**src/rtl/bcd_display_ctrl.sv**
```systemverilog
// Sequential binary-to-BCD converter (double dabble, one shift per clock) with display hold.
// Optional leading-zero blanking is enabled by defining BCD_LEADING_ZERO_BLANK_EN.
module bcd_display_ctrl #(
  parameter int W = 8,
  parameter int N = 3
) (
  input  logic           clk,
  input  logic           rst,
  input  logic           in_valid,
  input  logic [W-1:0]   in_data,
  output logic           in_ready,
  output logic           busy,
  output logic           done,
  output logic [4*N-1:0] digits,
  output logic           ovf,
  output logic [N-1:0]   blank
);

  localparam int CW = $clog2(W + 1);
  localparam logic [W+31:0] MAXV = (W + 32)'(10 ** N - 1);

  typedef enum logic [1:0] {IDLE, SHIFT, DONE} state_t;

  state_t         state_q, state_d;
  logic [W-1:0]   sr_q, sr_d;
  logic [4*N-1:0] acc_q, acc_d;
  logic [CW-1:0]  cnt_q, cnt_d;
  logic           ovfn_q, ovfn_d;
  logic [4*N-1:0] digits_q, digits_d;
  logic           ovf_q, ovf_d;
  logic [4*N-1:0] acc_adj, acc_shift;
  logic           last_shift;

  // Add-3 correction on every nibble, then shift the next binary bit in.
  always_comb begin
    acc_adj = acc_q;
    for (int i = 0; i < N; i++) begin
      if (acc_q[4*i +: 4] >= 4'd5) acc_adj[4*i +: 4] = acc_q[4*i +: 4] + 4'd3;
    end
    acc_shift = {acc_adj[4*N-2:0], sr_q[W-1]};
  end

  assign last_shift = (state_q == SHIFT) && (cnt_q == CW'(1));

  // The result is registered as the FSM enters DONE, so the done pulse coincides with fresh digits.
  always_comb begin
    state_d  = state_q;
    sr_d     = sr_q;
    acc_d    = acc_q;
    cnt_d    = cnt_q;
    ovfn_d   = ovfn_q;
    digits_d = digits_q;
    ovf_d    = ovf_q;
    case (state_q)
      IDLE: begin
        if (in_valid) begin
          sr_d    = in_data;
          acc_d   = '0;
          cnt_d   = CW'(W);
          ovfn_d  = ({32'd0, in_data} > MAXV);
          state_d = SHIFT;
        end
      end
      SHIFT: begin
        acc_d = acc_shift;
        sr_d  = sr_q << 1;
        cnt_d = cnt_q - CW'(1);
        if (last_shift) begin
          state_d  = DONE;
          digits_d = ovfn_q ? {N{4'd9}} : acc_shift;
          ovf_d    = ovfn_q;
        end
      end
      DONE:    state_d = IDLE;
      default: state_d = IDLE;
    endcase
  end

  always_ff @(posedge clk or posedge rst) begin
    if (rst) begin
      state_q  <= IDLE;
      digits_q <= '0;
      ovf_q    <= 1'b0;
    end else begin
      state_q  <= state_d;
      digits_q <= digits_d;
      ovf_q    <= ovf_d;
    end
  end

  // Working registers are only meaningful in SHIFT and are reloaded on every transfer.
  always_ff @(posedge clk) begin
    sr_q   <= sr_d;
    acc_q  <= acc_d;
    cnt_q  <= cnt_d;
    ovfn_q <= ovfn_d;
  end

  assign in_ready = (state_q == IDLE);
  assign busy     = (state_q != IDLE);
  assign done     = (state_q == DONE);
  assign digits   = digits_q;
  assign ovf      = ovf_q;

`ifdef BCD_LEADING_ZERO_BLANK_EN
  localparam logic [N-1:0] BLANK_RST = {N{1'b1}} << 1;

  logic [N-1:0] blank_q, blank_d;
  logic         lead_zero;

  always_comb begin
    blank_d   = blank_q;
    lead_zero = 1'b1;
    if (last_shift) begin
      blank_d = '0;
      for (int i = N - 1; i > 0; i--) begin
        lead_zero  = lead_zero && (acc_shift[4*i +: 4] == 4'd0);
        blank_d[i] = lead_zero && !ovfn_q;
      end
    end
  end

  always_ff @(posedge clk or posedge rst) begin
    if (rst) blank_q <= BLANK_RST;
    else     blank_q <= blank_d;
  end

  assign blank = blank_q;
`else
  assign blank = '0;
`endif

endmodule

```
**config.mk**
```make
export PLATFORM = asap7
export DESIGN_NAME = bcd_display_ctrl
export DESIGN_NICKNAME = d
export VERILOG_FILES = /design/src/rtl/bcd_display_ctrl.sv
export SDC_FILE = /design/constraint.sdc
export NUM_CORES = 1
export LEC_CHECK = 0
export BUFFER_PORTS_ARGS = -buffer_cell BUFx3_ASAP7_75t_R
export CAP_MARGIN = 15
export CORE_ASPECT_RATIO = 0.5
export CORE_MARGIN = 1
export CORE_UTILIZATION = 57
export CORNER = WC
export CTS_CLUSTER_DIAMETER = 30
export DETAILED_ROUTE_END_ITERATION = 10
export PLACE_DENSITY_LB_ADDON = 0.15
export REMOVE_ABC_BUFFERS = 1
export SLEW_MARGIN = 20
export SYNTH_ARGS = -nofsm -noshare
export SYNTH_HDL_FRONTEND = slang
export SYNTH_SLANG_ARGS = --single-unit
```
**constraint.sdc**
```tcl
# times in ps, capacitances in fF
create_clock -name clk -period 380 [get_ports clk]
set_input_delay 76 -clock clk [delete_from_list [all_inputs] [get_ports clk]]
set_output_delay 76 -clock clk [all_outputs]
set_load 3 [all_outputs]
```
==> impl_metrics.toml <==
[run_status]
status = "complete, no violations"

[synthesis]
syn_inst = 194
ys_warn_count = 1
yosys.area.top_type_share = 0.255
synth_top_area_cell = "DFFHQNx1"
synth_area_sq_um = 27.4
avgSynthCellArea_sq_um = 0.141
ys_ff_latch = 38
synth_area_leaders = "DFFHQNx1, DFFASRHQNx1, AOI21x1, NAND2x1, OA211x2"
ys_seq_area_frac = 0.448
ys_types = 30

[sta]
finalHoldViolCount = 0
finalSetupViolCount = 0
rsz0062_at_grt = "yes"
report.final.slew_viol_count = 0
hold-worst-slack_ps = 23.6
timing.fmax_ghz = 2.68
relSlewSlack = 0.382
min_period_over_period = 0.980
worst_pin_slew_ps = 198
period_needed_ps = 372
fin_skew_ps = 7.09

[place]
dp_hpwl_um = 336
gp_congestion = 0.499
io_buffers = 25
place_inst = 264

[detailed_routing]
vias = 1860
wl_um = 466
drcViolationCount = 0
wl_per_cell_um = 1.66
drtPass1Iterations = 2
ant_nets = 0
routed_via_density = 6.62
drt_iter0_drc = 43

[pwr]
powerDensity_nw_per_um2 = 17500
power.leakage_uw = 0.347
power_uw = 566
ir_drop_mv = 6.42

[die]
std_cell_rows = 17
start_util = 0.612
die_w_um = 11.8
dieArea_sq_um = 81.6
coreArea_sq_um = 44.9
io_pins = 30
die_h_um = 6.91

[global_route]
grt_pass1_wl_um = 804
grt_max_degree = 16
grt_use_total = 0.0748
overflow = 0
grt_pass1_vias = 1819

[setup_path]
worstPathCellList = "BUFx6f -> AND2x4 -> INVx2 -> BUFx6f"
r2r_start = "state_q[0]"
r2r_setup_slack_ps = 14
arrival_ps = 296
reg2reg_to = "digits[11]"
crit_path_end_kind = "primary output"
crit_path_frequent_cell = "BUFx6f"
cp_slowest_cell = "DFFASRHQNx1"
cp-start-kind = "flop"
worst-path-max-fanout = 4
cp_top_family = "flip-flops"
crit_type = "reg -> out"
required_ps = 304
cp_slowest_stage_delay_ps = 110
cp.buffers_inverters = 3
rr_worst_depth = 6

[worst_hold_path]
whs_path_depth = 2
hp-class = "in -> reg"
min-delay-start = "in_data[0]"
whs_endpoint = "sr_q[0]"

[cells_and_area]
final_common_cell = "BUFx3"
stdcell_count = 281
mostFrequentLayoutCells = "BUFx3, DFFHQNx1, BUFx2"
fin_nets = 257
final_layout_size_suffix_gt1_frac = 0.389
area_growth_syn_to_layout_pct = 17.7
n_antenna_cell = 0
fin_util = 0.720

[clock_tree]
cts_buffers = 5
clockBufferDepth = 2
cts_tree = "done"
clockRootBuffer = "BUFx2"
cts_sinks = 38
clk_pin_slew_ps = 51
ctsHoldBuffers = 0
clkLatencyLatePin_ps = 79
h-tree-depth = 2

[run]
maxCapViolations = 0
## cell usage after synthesis
cell type    number
TIELOx1           1
INVx1            21
BUFx12f           1
BUFx2            10
AO32x1            5
OR4x1             2
XNOR2x1           1
AO21x1           13
BUFx3             3
OR3x1             4
DFFASRHQNx1      14
AND2x2            9
AOI22x1           1
INVx3             3
OR2x2             2
XOR2x2            2
OA21x2           11
OA211x2          12
NAND2x1          16
AND3x2            1
AOI21x1          14
AND3x1            1
NOR2x2            1
BUFx4f            1
NAND3x2           1
OAI21x1          10
OAI22x1           8
BUFx6f            1
DFFHQNx1         24
TIEHIx1           1
## metrics by stage
step / setup WS [ps] / area, sq um / setup TNS, ps
floorplan: -79.5 / 26.6 / -952
global placement: 29.2 / 30.6 / 0
detailed placement: 25.5 / 30.6 / 0
CTS: 2.05 / 32.0 / 0
global route: -1.66 / 32.3 / -1.66
finish: 7.51 / 32.3 / 0
## registers in the layout (all words and copies together), names as in the netlist
register,cells
acc_q,12
cnt_q,4
digits,12
sr_q,8
state_q,2
## worst reg2reg max path, delay by kind of cell, from the launching register on
kind	cells	stage delay (ps)
AO/OA/AOI/OAI	2	95
buffers and inverters	2	81
flip-flops	1	103
AND/OR/NAND/NOR	2	59
## report_power, final
part | internal, uW | switching, uW | leakage (uW)
Combinational | 150 | 146 | 0.229
Sequential | 172 | 41.0 | 0.105
Clock | 28.0 | 29.7 | 0.0132
## per-layer routing
metal	up-vias	wire length, um	global-route usage	share of wire
M5	0	11	0.0196	0.024
M2	1000	182	0.178	0.39
M1	738	-	-	-
M4	15	59	0.0344	0.13
M7	-	0	0	0
M3	107	213	0.137	0.46
M6	0	0	0	0
## worst max path at each step
stage | startpoint | endpoint | cells after the start
4_1_cts | state_q[0] | busy | 4
3_5_place_dp | state_q[0] | busy | 4
2_1_floorplan | state_q[0] | digits[11] | 5
3_3_place_gp | state_q[0] | busy | 4
6_report | state_q[0] | busy | 4
5_1_grt | state_q[0] | busy | 4
## final cells by class
cell class | count | area [sq um]
Fill cell | 241 | 12.6
Multi-Input combinational cell | 114 | 12.5
Sequential cell | 38 | 12.3
Timing Repair Buffer | 45 | 3.81
Inverter | 24 | 1.15
Tap cell | 34 | 0.991
Clock buffer | 8 | 0.816
Tie cell | 18 | 0.787
## kinds of logic after synthesis
kind of cell              count (synthesis)  share of synthesized area
buffers and inverters                    40                     0.0967
AOI/OAI and AO/OA                        74                      0.304
DFF                                      38                      0.448
other                                     2                    0.00319
xor gates and xnor gates                  3                     0.0181
and+or+nand+nor                          37                      0.129
## repair_timing
item	in CTS	in global routing
endpoints found under the setup margin	3	2
pin swaps	1	1
setup buffers	6	3
cloned	0	0
resized for setup	3	2
(Power assumes the default switching activity.)
